===== src/rtl/eth_test_pkg.sv =====
`default_nettype none
// ============================================================================
// Module      : eth_test_pkg
// Description : Shared definitions for the Ethernet test frame generator:
//               FSM state encoding, PRBS-31 polynomial/seed and payload
//               mode encodings.
// Revision    : 1.0 - initial release
// ============================================================================
package eth_test_pkg;

   localparam int STATE_W = 3;
   typedef logic [STATE_W-1:0] state_t;

   localparam state_t ST_IDLE    = 3'd0;
   localparam state_t ST_HDR     = 3'd1;
   localparam state_t ST_PAYLOAD = 3'd2;
   localparam state_t ST_GAP     = 3'd3;
   localparam state_t ST_DONE    = 3'd4;

   // x^31 + x^28 + 1: feedback taps on state bits 30 and 27
   localparam logic [30:0] PRBS_POLY = 31'h4800_0000;
   localparam logic [30:0] PRBS_SEED = 31'h7FFF_FFFF;

   localparam logic MODE_COUNT = 1'b0;
   localparam logic MODE_PRBS  = 1'b1;

endpackage
`default_nettype wire


===== src/rtl/prbs31_gen.sv =====
`default_nettype none
// ============================================================================
// Module      : prbs31_gen
// Description : PRBS-31 (x^31+x^28+1) byte generator. Presents BYTES bytes
//               of sequence combinationally from the current state; each
//               byte is 8 consecutive sequence bits, first bit in the LSB,
//               bytes in ascending lane order.
// Ports       : clk, rst_n    - clock, async active-low reset (state -> 0)
//               load          - reseed state to PRBS_SEED
//               advance       - step state by 8*BYTES bits
//               data          - current 8*BYTES-bit word
// Revision    : 1.0 - initial release
// ============================================================================
module prbs31_gen
   import eth_test_pkg::*;
#(
   parameter int BYTES = 1
) (
   input  logic               clk,
   input  logic               rst_n,
   input  logic               load,
   input  logic               advance,
   output logic [8*BYTES-1:0] data
);

   logic [30:0] lfsr;
   logic [30:0] lfsr_next;

   // Unroll 8*BYTES Fibonacci steps; each new feedback bit is also the
   // emitted sequence bit.
   always_comb begin : p_step
      logic [30:0] s;
      logic        fb;
      s    = lfsr;
      fb   = 1'b0;
      data = '0;
      for (int i = 0; i < 8*BYTES; i++) begin
         fb      = ^(s & PRBS_POLY);
         data[i] = fb;
         s       = {s[29:0], fb};
      end
      lfsr_next = s;
   end

   always_ff @(posedge clk or negedge rst_n) begin
      if (!rst_n) begin
         lfsr <= '0;
      end else if (load) begin
         lfsr <= PRBS_SEED;
      end else if (advance) begin
         lfsr <= lfsr_next;
      end
   end

endmodule
`default_nettype wire


===== src/rtl/eth_test_frame_gen.sv =====
`default_nettype none
// ============================================================================
// Module      : eth_test_frame_gen
// Description : Ethernet test frame source for eth_axis_tx. Emits a header
//               handshake followed by a payload stream of runtime-selected
//               length (counter or PRBS-31 pattern), with optional gap and
//               frame limit, plus frame/byte statistics.
// Ports       : clk, rst_n                 - clock, async active-low reset
//               cfg_enable/length/gap/frame_limit/mode - runtime controls
//               m_eth_hdr_*                - header channel (constant fields)
//               m_eth_payload_axis_*       - AXI-stream payload channel
//               busy, done                 - status
//               frame_count, byte_count    - statistics (wrap, reset-only clear)
// Revision    : 1.0 - initial release
// ============================================================================
module eth_test_frame_gen
   import eth_test_pkg::*;
#(
   parameter int          DATA_WIDTH  = 8,
   parameter bit          KEEP_ENABLE = (DATA_WIDTH > 8),
   parameter int          KEEP_WIDTH  = (DATA_WIDTH / 8),
   parameter logic [47:0] LOCAL_MAC   = 48'h02_00_00_00_00_00,
   parameter logic [47:0] DST_MAC     = 48'h02_00_00_00_00_00,
   parameter logic [15:0] ETH_TYPE    = 16'h88B5,
   parameter int          LEN_WIDTH   = 16,
   parameter int          GAP_WIDTH   = 16
) (
   input  logic                  clk,
   input  logic                  rst_n,
   input  logic                  cfg_enable,
   input  logic [LEN_WIDTH-1:0]  cfg_length,
   input  logic [GAP_WIDTH-1:0]  cfg_gap,
   input  logic [31:0]           cfg_frame_limit,
   input  logic                  cfg_mode,
   output logic                  m_eth_hdr_valid,
   input  logic                  m_eth_hdr_ready,
   output logic [47:0]           m_eth_dest_mac,
   output logic [47:0]           m_eth_src_mac,
   output logic [15:0]           m_eth_type,
   output logic [DATA_WIDTH-1:0] m_eth_payload_axis_tdata,
   output logic [KEEP_WIDTH-1:0] m_eth_payload_axis_tkeep,
   output logic                  m_eth_payload_axis_tvalid,
   input  logic                  m_eth_payload_axis_tready,
   output logic                  m_eth_payload_axis_tlast,
   output logic                  m_eth_payload_axis_tuser,
   output logic                  busy,
   output logic                  done,
   output logic [31:0]           frame_count,
   output logic [47:0]           byte_count
);

   localparam logic [LEN_WIDTH:0] KW_LEN = (LEN_WIDTH+1)'(KEEP_WIDTH);

   state_t                  state;
   state_t                  state_next;

   // Bytes still to send, including the beat currently presented
   logic [LEN_WIDTH-1:0]    len_left;
   logic [GAP_WIDTH-1:0]    gap_lat;
   logic [GAP_WIDTH-1:0]    gap_cnt;
   logic                    mode_lat;
   // Counter-pattern value of lane 0 for the current beat
   logic [7:0]              lane_base;

   logic                    hdr_fire;
   logic                    beat_fire;
   logic                    last_beat;
   logic                    last_fire;
   logic                    hdr_entry;
   logic                    limit_hit;
   logic [KEEP_WIDTH-1:0]   keep_w;
   logic [DATA_WIDTH-1:0]   cnt_data;
   logic [DATA_WIDTH-1:0]   prbs_data;
   logic [47:0]             keep_pop;

   assign m_eth_dest_mac           = DST_MAC;
   assign m_eth_src_mac            = LOCAL_MAC;
   assign m_eth_type               = ETH_TYPE;
   assign m_eth_payload_axis_tuser = 1'b0;

   assign hdr_fire  = m_eth_hdr_valid && m_eth_hdr_ready;
   assign beat_fire = m_eth_payload_axis_tvalid && m_eth_payload_axis_tready;
   assign last_beat = ({1'b0, len_left} <= KW_LEN);
   assign last_fire = beat_fire && last_beat;
   // Covers re-entry straight from PAYLOAD when the gap is zero
   assign hdr_entry = (state_next == ST_HDR) && (state != ST_HDR);
   assign limit_hit = (cfg_frame_limit != 32'd0) &&
                      ((frame_count + 32'd1) == cfg_frame_limit);

   // ---------------------------------------------------------------- lanes
   for (genvar k = 0; k < KEEP_WIDTH; k++) begin : g_lane
      assign cnt_data[8*k +: 8] = lane_base + 8'(k);
   end

   if (KEEP_ENABLE) begin : g_keep_on
      // Lane k is valid while more than k bytes remain
      for (genvar k = 0; k < KEEP_WIDTH; k++) begin : g_keep_lane
         assign keep_w[k] = ({1'b0, len_left} > (LEN_WIDTH+1)'(k));
      end
   end else begin : g_keep_off
      assign keep_w = '1;
   end

   always_comb begin
      keep_pop = '0;
      for (int k = 0; k < KEEP_WIDTH; k++) begin
         keep_pop = keep_pop + 48'(m_eth_payload_axis_tkeep[k]);
      end
   end

   prbs31_gen #(
      .BYTES   (KEEP_WIDTH)
   ) u_prbs (
      .clk     (clk),
      .rst_n   (rst_n),
      .load    (hdr_entry),
      .advance (beat_fire),
      .data    (prbs_data)
   );

   // ----------------------------------------------------------- FSM: state
   always_ff @(posedge clk or negedge rst_n) begin
      if (!rst_n) begin
         state <= ST_IDLE;
      end else begin
         state <= state_next;
      end
   end

   // ------------------------------------------------------ FSM: next state
   always_comb begin
      state_next = state;
      case (state)
         ST_IDLE: begin
            if (cfg_enable) state_next = ST_HDR;
         end
         ST_HDR: begin
            if (hdr_fire) state_next = ST_PAYLOAD;
         end
         ST_PAYLOAD: begin
            if (last_fire) begin
               if (limit_hit)              state_next = ST_DONE;
               else if (gap_lat != '0)     state_next = ST_GAP;
               else if (cfg_enable)        state_next = ST_HDR;
               else                        state_next = ST_IDLE;
            end
         end
         ST_GAP: begin
            if (gap_cnt == GAP_WIDTH'(1)) begin
               state_next = cfg_enable ? ST_HDR : ST_IDLE;
            end
         end
         ST_DONE: begin
            if (!cfg_enable) state_next = ST_IDLE;
         end
         default: state_next = ST_IDLE;
      endcase
   end

   // --------------------------------------------------------- FSM: outputs
   always_comb begin
      m_eth_hdr_valid           = (state == ST_HDR);
      m_eth_payload_axis_tvalid = (state == ST_PAYLOAD);
      m_eth_payload_axis_tlast  = (state == ST_PAYLOAD) && last_beat;
      m_eth_payload_axis_tkeep  = keep_w;
      m_eth_payload_axis_tdata  = (mode_lat == MODE_COUNT) ? cnt_data : prbs_data;
      busy                      = (state != ST_IDLE) && (state != ST_DONE);
      done                      = (state == ST_DONE);
   end

   // ------------------------------------------------------------- datapath
   always_ff @(posedge clk or negedge rst_n) begin
      if (!rst_n) begin
         len_left    <= '0;
         gap_lat     <= '0;
         gap_cnt     <= '0;
         mode_lat    <= MODE_COUNT;
         lane_base   <= '0;
         frame_count <= '0;
         byte_count  <= '0;
      end else begin
         if (hdr_entry) begin
            len_left  <= (cfg_length == '0) ? LEN_WIDTH'(1) : cfg_length;
            gap_lat   <= cfg_gap;
            mode_lat  <= cfg_mode;
            lane_base <= '0;
         end else if (beat_fire) begin
            len_left  <= len_left - KW_LEN[LEN_WIDTH-1:0];
            lane_base <= lane_base + 8'(KEEP_WIDTH);
         end

         if (last_fire) begin
            frame_count <= frame_count + 32'd1;
            gap_cnt     <= gap_lat;
         end else if (state == ST_GAP) begin
            gap_cnt     <= gap_cnt - GAP_WIDTH'(1);
         end

         if (beat_fire) begin
            byte_count <= byte_count + keep_pop;
         end
      end
   end

endmodule
`default_nettype wire


===== config.mk =====
export PLATFORM = asap7
export DESIGN_NAME = eth_test_frame_gen
export DESIGN_NICKNAME = d
export VERILOG_FILES = /design/src/rtl/eth_test_pkg.sv /design/src/rtl/prbs31_gen.sv /design/src/rtl/eth_test_frame_gen.sv
export SDC_FILE = /design/constraint.sdc
export NUM_CORES = 1
export LEC_CHECK = 0
export BUFFER_PORTS_ARGS = -buffer_cell BUFx2_ASAP7_75t_R
export CELL_PAD_IN_SITES_DETAIL_PLACEMENT = 1
export CELL_PAD_IN_SITES_GLOBAL_PLACEMENT = 1
export CORE_MARGIN = 1
export CORE_UTILIZATION = 47
export CORNER = BC
export DETAILED_ROUTE_END_ITERATION = 10
export PLACE_DENSITY_LB_ADDON = 0.1
export SYNTH_ARGS = -nofsm -noshare
export SYNTH_HDL_FRONTEND = slang
export SYNTH_SLANG_ARGS = --single-unit

===== constraint.sdc =====
# times in ps, capacitances in fF
create_clock -name clk -period 1190 [get_ports clk]
set_clock_uncertainty 10 [all_clocks]
set_input_delay 119 -clock clk [delete_from_list [all_inputs] [get_ports clk]]
set_output_delay 119 -clock clk [all_outputs]
set_load 0.5 [all_outputs]

==> out/results.txt, run 1 <==
The run gives 0.556 as the final weighted congestion of routability-driven global placement. The worst hold path passes through 2 cells. The largest stage delay on the critical path came out at 142 ps. The worst hold path terminates at byte_count[46]$_DFFE_PN0P_. Number of endpoints with negative hold slack in the final report: 0. The post-synthesis sequential element count came out at 171. Post-CTS timing repair inserted 0 buffers for setup. The share of the synthesized area in compound gates (AO/OA/AOI/OAI) was 0.122; the worst hold slack was 36.8 ps.

Using the TritonRoute via totals, the vias-per-cell ratio works out to 7.01. The commonest register cell after synthesis is DFFASRHQNx1. The design draws 593 uW.

The final max-slew violation count is 0, and the post-layout net count is 1507. The run gives 0.102 as the combined global-route utilization of all metal layers. Entering global routing, the biggest net connects 128 pins. The first global-routing pass estimated 5.36 mm of wire. Global routing finished with a remaining overflow of 0. Across the run, the number of max-cap violations was 0. A synthesized cell averages 0.137 sq um.

The tools report the flop-to-flop setup slack as 529 ps. The count of H-tree levels built during CTS is 4, and the number of gates given a new drive strength after cts is 0. The cell area that synthesis handed to floorplanning was 156 sq um. The final setup violation count came out at 0. Clock-pin slew was measured on the worst setup and hold paths at 13 ps. The cell sitting at the root of the clock tree is a BUFx4. The count of vias placed by the detailed router is 11100, and the fraction of layout instances using a drive strength above 1 is 0.288. The transition time at the pin with the least slew margin was 227 ps; the horizontal die dimension was 20.2 um. The wire-length estimate of the detail-placed layout is 2.61 mm. The minimum period implied by the final worst setup slack is 661 ps, and the sequential share of the synthesized area is 0.417. Most frequent standard cell in the layout excluding fill and tap cells: TIEHIx1.

The tools report the number of different library cells in the post-synthesis netlist as 36. The final wirelength came out at 3.51 mm. The post-route clock period utilization came out at 0.556. The longest clock path from root to sink contains 2 buffers. For the number of global-route vias before repair, the log shows 10400.

Setup repair after global routing left no endpoint under its margin. At the worst endpoint, the required time is 1228 ps. The tools report the startpoint of the lowest-slack register-to-register path as frame_count[0]$_DFFE_PN0P_.

The fraction of the mapped netlist area in adder cells works out to 0. The library cells used most frequently in the layout, excluding fill and tap cells, are TIEHIx1 (181), DFFASRHQNx1 (171), BUFx2 (161). The most numerous cell type found on the critical path is AND5x1. On the critical path, the stage with the largest delay is an instance of NAND2x2. Port buffering added 162 buffers.

Data arrives at the worst endpoint at 699 ps. For the worst slew margin relative to its limit, the log shows 0.292. For this design the ratio of total power to cell area is 3340 nW/um^2. The area added between synthesis and finish is 14.2%, and the effective utilization at floorplan is 0.474. The flow ran to the end, and the final reports show no timing, DRC or antenna violations. Before antenna repair, the detailed router went through 4 iterations.

Walking the worst path, the cells encountered are OR5x1, OR4x1, AO21x1, XOR2x2, AND5x1, AND5x1, AND5x1, OAI21x1, NAND2x2, AND3x1. Summed over all nets, wire length on M3 after detailed routing comes to 1.72 mm. The startpoint identified for the worst hold timing path is byte_count[46]$_DFFE_PN0P_.

The core footprint came out at 328 sq um. The detailed router finished its first iteration with 225 violations. In the post-synthesis netlist, the biggest area contributors are DFFASRHQNx1 (42%), XNOR2x2 (9.8%), BUFx2 (7.4%). In this run the remaining antenna-violating nets after routing total 0.

After floorplanning, the core was divided into 67 placement rows. The logs give 1.73 mV for the worst vdd rail ir drop and 64.8 sq um for the sequential standard cell area. The area of the die came out at 408 sq um. The DRC violation count after routing is 0, and the number of buffers added by the clock tree synthesis step is 17. Hold repair after CTS inserted 0 buffers. The top-area cell type share of the netlist area came out at 0.417.

Summed over all instances, the cell type with the most area after synthesis is DFFASRHQNx1. Share of synthesized registers carrying an async set or reset: 1.00. The tools report the synthesized instance count as 1133. Startpoint type of the worst setup path: a flip-flop.

The run gives 171 as the total number of clock tree sinks. The layout has 2400 filler cells. The routed wire length per instance works out to 2.21 um. The worst setup path is of the reg -> reg kind.

The post-synthesis simple-gate area fraction was 0.228; the maximum fanout along the worst path was 64. 0 antenna diodes ended up in the layout. In the final layout, the multi-input gates occupy 73.5 sq um. The routed design uses 315 um of M4 wire.

The reported leakage power came out at 0.0960 uW. By area, the combinational part of the netlist is dominated by simple AND/OR/NAND/NOR gates. TritonCTS built the clock tree. The tools report the clock latency on the worst-skew pair as 65 ps. Static timing analysis puts the maximum clock frequency at 1510 MHz.

The category of the worst setup path capture point was a flip-flop. The Yosys warning count was 1; the xor and xnor area share after synthesis was 0.122. After detailed routing, no signal wire sits above M5. The end of the worst register-to-register path was lane_base[3]$_DFFE_PN0P_. The die height came out at 20.2 um. The tightest min-delay check is of the reg -> reg type. For the final routed database, the setup TNS stands at 0 ps. The detailed router put a total of 1.30 mm of wire on M2. The number of cells on the worst reg-to-reg path is 10.

The I/O pin total came out at 277.
## Yosys cell counts (5+ instances only)
cell         instances
XNOR2x2             95
NOR3x1               6
NOR2x1              31
NAND2x1             65
AND2x2              21
BUFx2              158
AOI21x1              5
OA21x2              38
OR4x1               44
DFFASRHQNx1        171
XOR2x2              21
AO221x1             11
OR3x1               49
INVx1              116
AO21x1              85
OR5x1               17
BUFx3                5
OA211x2             12
AND4x1              13
AND5x1              11
AND3x1              91
OR2x2               25
OAI21x1             17
## layout make-up
| class | count | area share |
|---|---|---|
| multi-input cells | 679 | 0.414 |
| flip-flops and latches | 171 | 0.365 |
| well taps | 134 | 0.0220 |
| clock buffers | 18 | 0.0203 |
| clock inverters | 14 | 0.00993 |
| inverters | 118 | 0.0293 |
| repair buffers | 165 | 0.0697 |
| tie cells | 285 | 0.0702 |
## worst max-delay path: cells and delay by family (launching register included)
kind | cells | cell delay, ps
xor+xnor | 1 | 24
flops | 1 | 60
simple gates | 7 | 422
compound gates | 2 | 102
## layer usage
layer,global-route usage,up-vias
M5,0.0349,0
M7,0,-
M2,0.232,6197
M6,0,0
M1,-,4034
M3,0.206,685
M4,0.0270,188
## cells by family (layout without fill, tap and decap cells)
logic type / after synthesis / after routing
buf+inv: 281 / 315
flops: 171 / 171
simple gates: 378 / 378
compound gates: 183 / 183
other cells: 2 / 285
xor+xnor: 118 / 118
## stage by stage
step	util	setup WS (ps)	instances	area, sq um
after floorplan	-	726	1416	168
after global placement	0.524	545	1551	172
after detailed placement	0.524	538	1551	172
after CTS	0.540	534	1583	177
after global routing	0.541	504	1584	178
final	0.541	529	1584	178
## worst max path at each step
| stage | startpoint | to | cells after the start | slack [ps] |
|---|---|---|---|---|
| 2_1_floorplan | m_eth_payload_axis_tready | byte_count[44]$_DFFE_PN0P_ | 11 | 726 |
| 3_3_place_gp | frame_count[0]$_DFFE_PN0P_ | lane_base[5]$_DFFE_PN0P_ | 10 | 545 |
| 3_5_place_dp | frame_count[0]$_DFFE_PN0P_ | lane_base[6]$_DFFE_PN0P_ | 10 | 538 |
| 4_1_cts | frame_count[0]$_DFFE_PN0P_ | lane_base[6]$_DFFE_PN0P_ | 10 | 534 |
| 5_1_grt | frame_count[0]$_DFFE_PN0P_ | lane_base[3]$_DFFE_PN0P_ | 10 | 504 |
| 6_report | frame_count[0]$_DFFE_PN0P_ | lane_base[3]$_DFFE_PN0P_ | 10 | 529 |
## power breakdown
group / switching [uW] / leakage, uW / internal [uW]
combinational: 60.5 / 0.0714 / 91.3
clock: 92.6 / 0.00447 / 93.3
sequential: 32.5 / 0.0202 / 222
## sequential cells by signal, indices dropped and copies added (netlist names)
signal	cells
frame_count	32
mode_lat	1
byte_count	48
lane_base	8
gap_lat	16
len_left	16
u_prbs.lfsr	31
state	3
gap_cnt	16
Power figures use the tool's default switching activity.
==> inputs of run 2 (changes only) <==
Settings changed: ABC_AREA from default to 1, CORE_UTILIZATION 47 to 45.
Clock period 1190 ps to 670 ps, I/O delays scaled along.
==> out/results.txt, run 2 <==
The run gives 811 uW (+340%) as the net switching power. Setup repair after global routing left no endpoint under its margin. The sum of negative setup slack came out at 0 ps (unchanged).

The critical path starts at frame_count[0]$_DFFE_PN0P_. Leaving out fill and tap cells, the most frequent cell in the layout is NAND2x1. The clock latency on the worst-skew pair is 69 ps (+4 ps), and the number of nets with antenna violations after detailed routing is 0 (unchanged). The die height came out at 22.9 um (+13%). The post-synthesis sequential element count is 171 (unchanged), and the worst vdd rail ir drop is 3.41 mV (+97%).

The horizontal die dimension came out at 22.9 um (+13%). The tools report the end of the worst register-to-register path as gap_lat[10]$_DFFE_PN0P_. The fraction of layout instances using a drive strength above 1 came out at 0.216 (-0.0721). The maximum fanout along the worst path is 72 (+13%).

The synthesized instance count was 1580 (+39%). The most prevalent standard cell on the critical path is NOR2x2. The flop-to-flop setup slack was 107 ps (-422 ps); the Yosys warning count was 1 (unchanged). For the number of fillers in the final layout, the log shows 3155 (+31%). The netlist area before placement is 196 sq um (+26%). Critical setup path kind: reg -> reg. The logs give 17 (unchanged) for the number of buffers added by the clock tree synthesis step and 277 (unchanged) for the I/O pin total. The most used flip-flop cell after synthesis is DFFASRHQNx1. The via-per-instance ratio is 6.74 (-3.9%), and the relative contribution of combinational cells to total power is 0.477 (+0.221). The tools report the sequential share of the synthesized area as 0.331 (-0.0857). The logs give 4 (unchanged) for the count of H-tree levels built during CTS and 0 (unchanged) for the DRC violation count after routing. For the final setup violation count, the log shows 0 (unchanged).

Clock tree root buffer cell: BUFx4. The run gives 13900 (+25%) as the count of vias placed by the detailed router. The most critical setup path has its endpoint at gap_lat[10]$_DFFE_PN0P_.

The register bank with the most flops is byte_count. The logs give 4.74 mm (+35%) for the final wirelength and 298 (+32%) for the DRC violation total after the first TritonRoute iteration. The number of buffers between clock root and the deepest sink is 2 (unchanged).

Final max-slew violation count: 0 (unchanged). Final weighted congestion of routability-driven global placement: 0.594 (+6.8%). The core footprint was 427 sq um (+30%). The tools report the combined global-route utilization of all metal layers as 0.110 (+0.00806). For the sequential group share of total power, the log shows 0.330 (-0.100).

Of all cell types, the one taking the most synthesized area is DFFASRHQNx1. The post-synthesis area per instance was 0.124 sq um (-9.7%). The transition time at the pin with the least slew margin is 210 ps (-16.8 ps), and the timing-limited maximum frequency is 1780 MHz (+17%).

The tools report the internal power contribution as 1030 uW (+150%). The sequential standard cell area was 64.8 sq um (unchanged); the arrival time at the worst endpoint was 611 ps (-89 ps). The highest-delay cell along the critical path was DFFASRHQNx1. The post-route clock period utilization is 0.841 (+0.285). The share of the core filled with cells came out at 0.514 (-0.0268).

For the number of different library cells in the post-synthesis netlist, the log shows 37 (+2.8%). The post-layout net count came out at 1964 (+30%). The largest stage delay on the critical path was 70 ps (-72 ps). The total power divided by cell area works out to 8380 nW/um^2 (+150%). For the part of the power in the clock network, the log shows 0.193 (-0.121). The tools report the startpoint of the lowest-slack register-to-register path as frame_count[0]$_DFFE_PN0P_. The switching part of the total power is 0.441 (+0.128), and the clock slew seen by the registers of the worst setup and hold paths is 13 ps (about the same).

The effective utilization at floorplan came out at 0.459 (-0.0149). The routed wire length per instance works out to 2.30 um (+4.0%). The run gives 3.75 mm (+44%) as the placed wire-length estimate.

The share of synthesized registers carrying an async set or reset was 1.00 (unchanged). The data required time at the worst endpoint came out at 717 ps (-511 ps). The class of the worst hold path is in -> reg.

The number of global-route vias before repair is 13300 (+28%), and the area of the die is 523 sq um (+28%). Number of flip-flops in the largest register: 48 (unchanged). In the final layout, the registers with the most flip-flops are byte_count: 48 flops, frame_count: 32 flops, u_prbs.lfsr: 31 flops. The first-pass GRT wire length was 7.30 mm (+36%). In the post-synthesis netlist, the biggest area contributors are DFFASRHQNx1 (33%), NAND2x1 (11%), NOR2x1 (8.6%). The cell depth of the worst flop-to-flop path came out at 16 (+6). The top-area cell type share of the netlist area works out to 0.331 (-0.0857).

The worst setup path is captured at a flip-flop. The area added between synthesis and finish was 12.1%. The total number of clock tree sinks came out at 171 (unchanged). For the largest net degree at the start of global routing, the log shows 88 (-31%). The run gives 0 (unchanged) as the total grt overflow. The multi-input gate area in the final layout is 108 sq um (+47%), and the reported leakage power is 0.114 uW (+19%). The final antenna diode count came out at 0 (unchanged).

TritonCTS built the clock tree. STA classifies the critical path startpoint as a flip-flop. The tools report the worst slew margin relative to its limit as 0.344 (+0.0523). In the layout the commonest cells are NAND2x1 (237), INVx1 (216), NOR2x1 (192).

The tools report the count of max-cap constraint violations as 0 (unchanged). For the number of iterations in the first detailed-routing pass, the log shows 4 (unchanged). The signal on the critical path passes through NOR2x2, NAND2x2, NOR2x2, NAND2x2, NOR2x1, XOR2x2, XNOR2x2, NOR2x1, NAND2x1, NOR2x2, AOI21x1, OAI21x1, NOR2x2, BUFx6f, NAND2x1, OAI21x1.

The quantity of I/O buffers inserted on ports came out at 162 (unchanged). Yosys instantiated no cell more often than NAND2x1. The commonest cells after synthesis are NAND2x1 (237), INVx1 (216), NOR2x1 (192).

The tools report the number of placement rows as 76 (+13%). The tools report the number of endpoints with negative hold slack in the final report as 0 (unchanged). The flow ran to the end, and the final reports show no timing, DRC or antenna violations. Minimum period implied by the final worst setup slack: 563 ps (-98.2 ps).
## run 2: cell count changes after synthesis, sizes merged, moves of 32 or more
cell	delta
OR4	-43
OAI21	+81
NOR2	+174
OR3	-49
NAND2	+208
XNOR2	-88
INV	+103
AND3	-32
XOR2	+57
## run 2: cells by family (layout without fill, tap and decap cells)
logic type | after synthesis | after routing | share of synthesized area
xor+xnor | 87 | 87 | 0.0715
buf+inv | 388 | 432 | 0.116
flops | 171 | 171 | 0.331
simple gates | 671 | 671 | 0.339
other cells | 2 | 285 | 0.000447
compound gates | 261 | 261 | 0.142
## run 2: worst max-delay path: cells and delay by family, from the launching register on
kind	cells	cell delay, ps
simple gates	10	242
compound gates	3	89
flops	1	70
xor+xnor	2	58
buf+inv	1	33
## run 2: final cells by class
type	count	area share
Tap cell	152	0.0202
Tie cell	285	0.0568
Timing Repair Buffer	179	0.0613
Clock inverter	11	0.0101
Multi-Input combinational cell	1019	0.493
Sequential cell	171	0.295
Inverter	221	0.0444
Clock buffer	21	0.0186
## run 2: power by group through the flow
stage          Combinational, uW  Clock (uW)  Sequential, uW
2_1_floorplan                807           0             584
3_3_place_gp                 861           0             613
3_5_place_dp                 878           0             614
4_1_cts                      880         360             607
5_1_grt                      924         373             615
6_report                     878         354             607
## run 2: layer usage
| layer | track usage | routed length (um) |
|---|---|---|
| M2 | 0.254 | 1900 |
| M3 | 0.227 | 2360 |
| M4 | 0.0275 | 340 |
| M5 | 0.0285 | 139 |
| M6 | 0 | 0 |
| M7 | 0 | 0 |
## run 2: timing repair
action	4_1_cts	5_1_grt
endpoints found under the hold margin	8	2
setup buffers	0	0
resized for setup	0	0
hold buffers	4	2
## run 2: how the worst min path moves through the flow
stage	cells past startpoint	slack [ps]	endpoint	start
global placement	1	30	byte_count[2]$_DFFE_PN0P_	byte_count[2]$_DFFE_PN0P_
finish	3	5	gap_lat[8]$_DFFE_PN0P_	cfg_gap[8]
detailed placement	1	30	gap_lat[3]$_DFFE_PN0P_	gap_lat[3]$_DFFE_PN0P_
global route	3	0.05	gap_lat[0]$_DFFE_PN0P_	cfg_gap[0]
CTS	3	0.7	gap_lat[8]$_DFFE_PN0P_	cfg_gap[8]
floorplan	1	28	byte_count[2]$_DFFE_PN0P_	byte_count[2]$_DFFE_PN0P_
## run 2: metrics by stage
stage | hold slack (ps) | worst slack, ps | power, uW | cells | area [sq um]
global placement | 29.9 | 121 | 1470 | 2020 | 213
CTS | 0.719 | 129 | 1850 | 2057 | 219
floorplan | 28.3 | 285 | 1390 | 1863 | 208
finish | 5.25 | 107 | 1840 | 2059 | 219
global route | 0.0536 | 90.9 | 1910 | 2059 | 219
detailed placement | 30.3 | 134 | 1490 | 2021 | 213
==> inputs of run 3 (changes only) <==
Settings changed: CORE_UTILIZATION 45 to 41.
Clock period 670 ps to 510 ps, I/O delays scaled along.
==> out/results.txt, run 3 (synthesis results as in run 2) <==
STA classifies the critical path endpoint as a flip-flop. Setup repair after global routing left no endpoint under its margin. The quantity of I/O buffers inserted on ports is 162 (unchanged), and the net switching power is 1080 uW (+34%). The tools report the sum of negative setup slack as 0 ps (unchanged). The most frequent standard cell in the layout excluding fill and tap cells is NAND2x1.

Post-route clock period utilization: 0.913 (+0.0723). Number of endpoints with negative hold slack in the final report: 0 (unchanged). The DRC violation total after the first TritonRoute iteration was 323 (+8.4%).

The run gives 546 ps (-171 ps) as the data required time at the worst endpoint. The area added between synthesis and finish was 13.8%. Clock tree root buffer cell: BUFx8. The sequential group share of total power came out at 0.313 (-0.017). The fraction of layout instances using a drive strength above 1 is 0.226 (+0.0106), and the part of the power in the clock network is 0.233 (+0.040). Combined global-route utilization of all metal layers: 0.105 (-0.00537). The run gives 0 (unchanged) as the final setup violation count. The total design power is 2550 uW (+39%). The area of the die is 569 sq um (+8.9%), and the timing-limited maximum frequency is 2150 MHz (+21%).

The critical setup path kind is reg -> reg. The tools report the first-pass GRT wire length as 7.43 mm (+1.7%). The total number of clock tree sinks was 171 (unchanged). The run gives 0.278 (-0.0659) as the worst slew margin relative to its limit.

The tools report the count of max-cap constraint violations as 0 (unchanged). Register bank with the most flops: byte_count. STA classifies the critical path startpoint as a flip-flop. The share of the core filled with cells was 0.473 (-0.0415).

The DRC violation count after routing is 0 (unchanged). Number of flip-flops in the largest register: 48 (unchanged). Number of buffers added by the clock tree synthesis step: 17 (unchanged). Horizontal die dimension: 23.9 um (+4.3%). The number of global-route vias before repair is 13400 (+0.72%).

For the worst vdd rail ir drop, the log shows 4.29 mV (+26%). For the count of vias placed by the detailed router, the log shows 14100 (+1.6%). The tools report the effective utilization at floorplan as 0.416 (-0.0435). TritonCTS built the clock tree.

The clock slew seen by the registers of the worst setup and hold paths was 12 ps (-2 ps); the post-layout net count was 1990 (+1.3%). The count of H-tree levels built during CTS is 4 (unchanged). The tools report the sequential standard cell area as 64.8 sq um (unchanged). The total power divided by cell area was 11500 nW/um^2 (+37%); the number of fillers in the final layout was 3357 (+6.4%). The switching part of the total power came out at 0.425 (-0.0162). The relative contribution of combinational cells to total power came out at 0.454 (-0.023).

The run gives 0 (unchanged) as the number of nets with antenna violations after detailed routing. The tools report the placed wire-length estimate as 3.87 mm (+3.3%). The final antenna diode count was 0 (unchanged); the final weighted congestion of routability-driven global placement was 0.589 (-0.79%). The internal power contribution is 1470 uW (+43%). In the layout the commonest cells are NAND2x1 (237), INVx1 (216), NOR2x1 (192).

In the final layout, the registers with the most flip-flops are byte_count: 48 flops, frame_count: 32 flops, u_prbs.lfsr: 31 flops. The I/O pin total is 277 (unchanged). The logs give 82 (-6.8%) for the largest net degree at the start of global routing and 0 (unchanged) for the number of gates given a new drive strength after cts. The tools report the number of iterations in the first detailed-routing pass as 5 (+1).

The minimum period implied by the final worst setup slack is 466 ps (-97.6 ps), and the core footprint is 471 sq um (+10%). The via-per-instance ratio was 6.74 (about the same); the routed wire length per instance was 2.35 um (+1.9%). The arrival time at the worst endpoint came out at 502 ps (-108 ps).

The run gives 2 (unchanged) as the number of buffers between clock root and the deepest sink. The worst hold slack was 2.57 ps (-2.68 ps). The flow ran to the end, and the final reports show no timing, DRC or antenna violations.

The final wirelength came out at 4.91 mm (+3.6%). The tools report the total grt overflow as 0 (unchanged). The reported leakage power was 0.118 uW (+3.0%). The run gives 108 sq um (unchanged) as the multi-input gate area in the final layout. The class of the worst hold path was in -> reg.

The maximum fanout along the worst path came out at 29 (-60%). Number of placement rows: 80 (+5.3%). The transition time at the pin with the least slew margin is 231 ps (+21.1 ps).

The clock latency on the worst-skew pair is 65 ps (-4 ps), and the die height is 23.9 um (+4.3%). For the final max-slew violation count, the log shows 0 (unchanged).
## run 3: changes by cell type in the layout (fill, tap and decap cells not counted)
cell          delta
BUFx2           +23
BUFx10          -17
BUFx16f         +16
BUFx3            +3
BUFx8            +3
BUFx6f           +2
CKINVDCx5p33     -2
BUFx12           -1
BUFx4            -1
CKINVDCx6p67     -1
INVx3            +1
INVx4            -1
INVx5            +1
## run 3: path summary, 6_finish.rpt
path                                            startpoint                    endpoint  slack, ps  cells after the start
worst max register to register  frame_count[0]$_DFFE_PN0P_     gap_lat[11]$_DFFE_PN0P_         44                     16
min in group asynchronous                            rst_n    lane_base[7]$_DFFE_PN0P_         12                      3
worst min-delay path                           cfg_gap[14]     gap_lat[14]$_DFFE_PN0P_          3                      4
worst min register to register      gap_lat[3]$_DFFE_PN0P_      gap_lat[3]$_DFFE_PN0P_         31                      1
max in group asynchronous                            rst_n  byte_count[11]$_DFFE_PN0P_        353                      4
worst max-delay path            frame_count[0]$_DFFE_PN0P_     gap_lat[11]$_DFFE_PN0P_         44                     16
## run 3: timing repair
item | in CTS | in global routing
endpoints found under the hold margin | 44 | 1
setup buffers | 0 | 0
hold buffers | 27 | 1
## run 3: critical path, cell delays in order (launching register included)
cell and delay (ps):
DFFASRHQNx1 68, NOR2x2 32, NAND2x2 34, NOR2x2 38, NAND2x2 30, NOR2x1 19
XOR2x2 29, XNOR2x2 24, NOR2x1 10, NAND2x1 13, NOR2x2 15, AOI21x1 12
OAI21x1 12, NOR2x2 30, BUFx6f 32, NAND2x1 13, OAI21x1 7
## run 3: metrics by stage
stage          area [sq um]  worst slack [ps]  std cells
3_3_place_gp            213              59.6       2033
6_report                223              44.4       2093
5_1_grt                 223              21.1       2093
2_1_floorplan           208               125       1863
4_1_cts                 223              49.1       2092
3_5_place_dp            213              52.6       2033
## run 3: per-layer routing
layer / vias to the layer above / wire length, um / GRT usage
M4: 172 / 348 / 0.0301
M1: 5264 / - / -
M3: 662 / 2460 / 0.217
M5: 0 / 162 / 0.0242
M7: - / 0 / 0
M6: 0 / 0 / 0
M2: 8000 / 1940 / 0.239
## run 3: final cells by class
class	instances	share of cell area
clock inverters	9	0.00589
well taps	160	0.0209
inverters	221	0.0438
multi-input cells	1019	0.486
tie cells	285	0.0559
clock buffers	23	0.0279
repair buffers	205	0.0692
flip-flops and latches	171	0.291
## run 3: power groups by stage
stage / Clock, uW / Combinational, uW / Sequential [uW]
finish: 595 / 1160 / 800
global route: 621 / 1220 / 811
CTS: 605 / 1160 / 801
detailed placement: 0 / 1160 / 808
global placement: 0 / 1140 / 808
floorplan: 0 / 1060 / 767
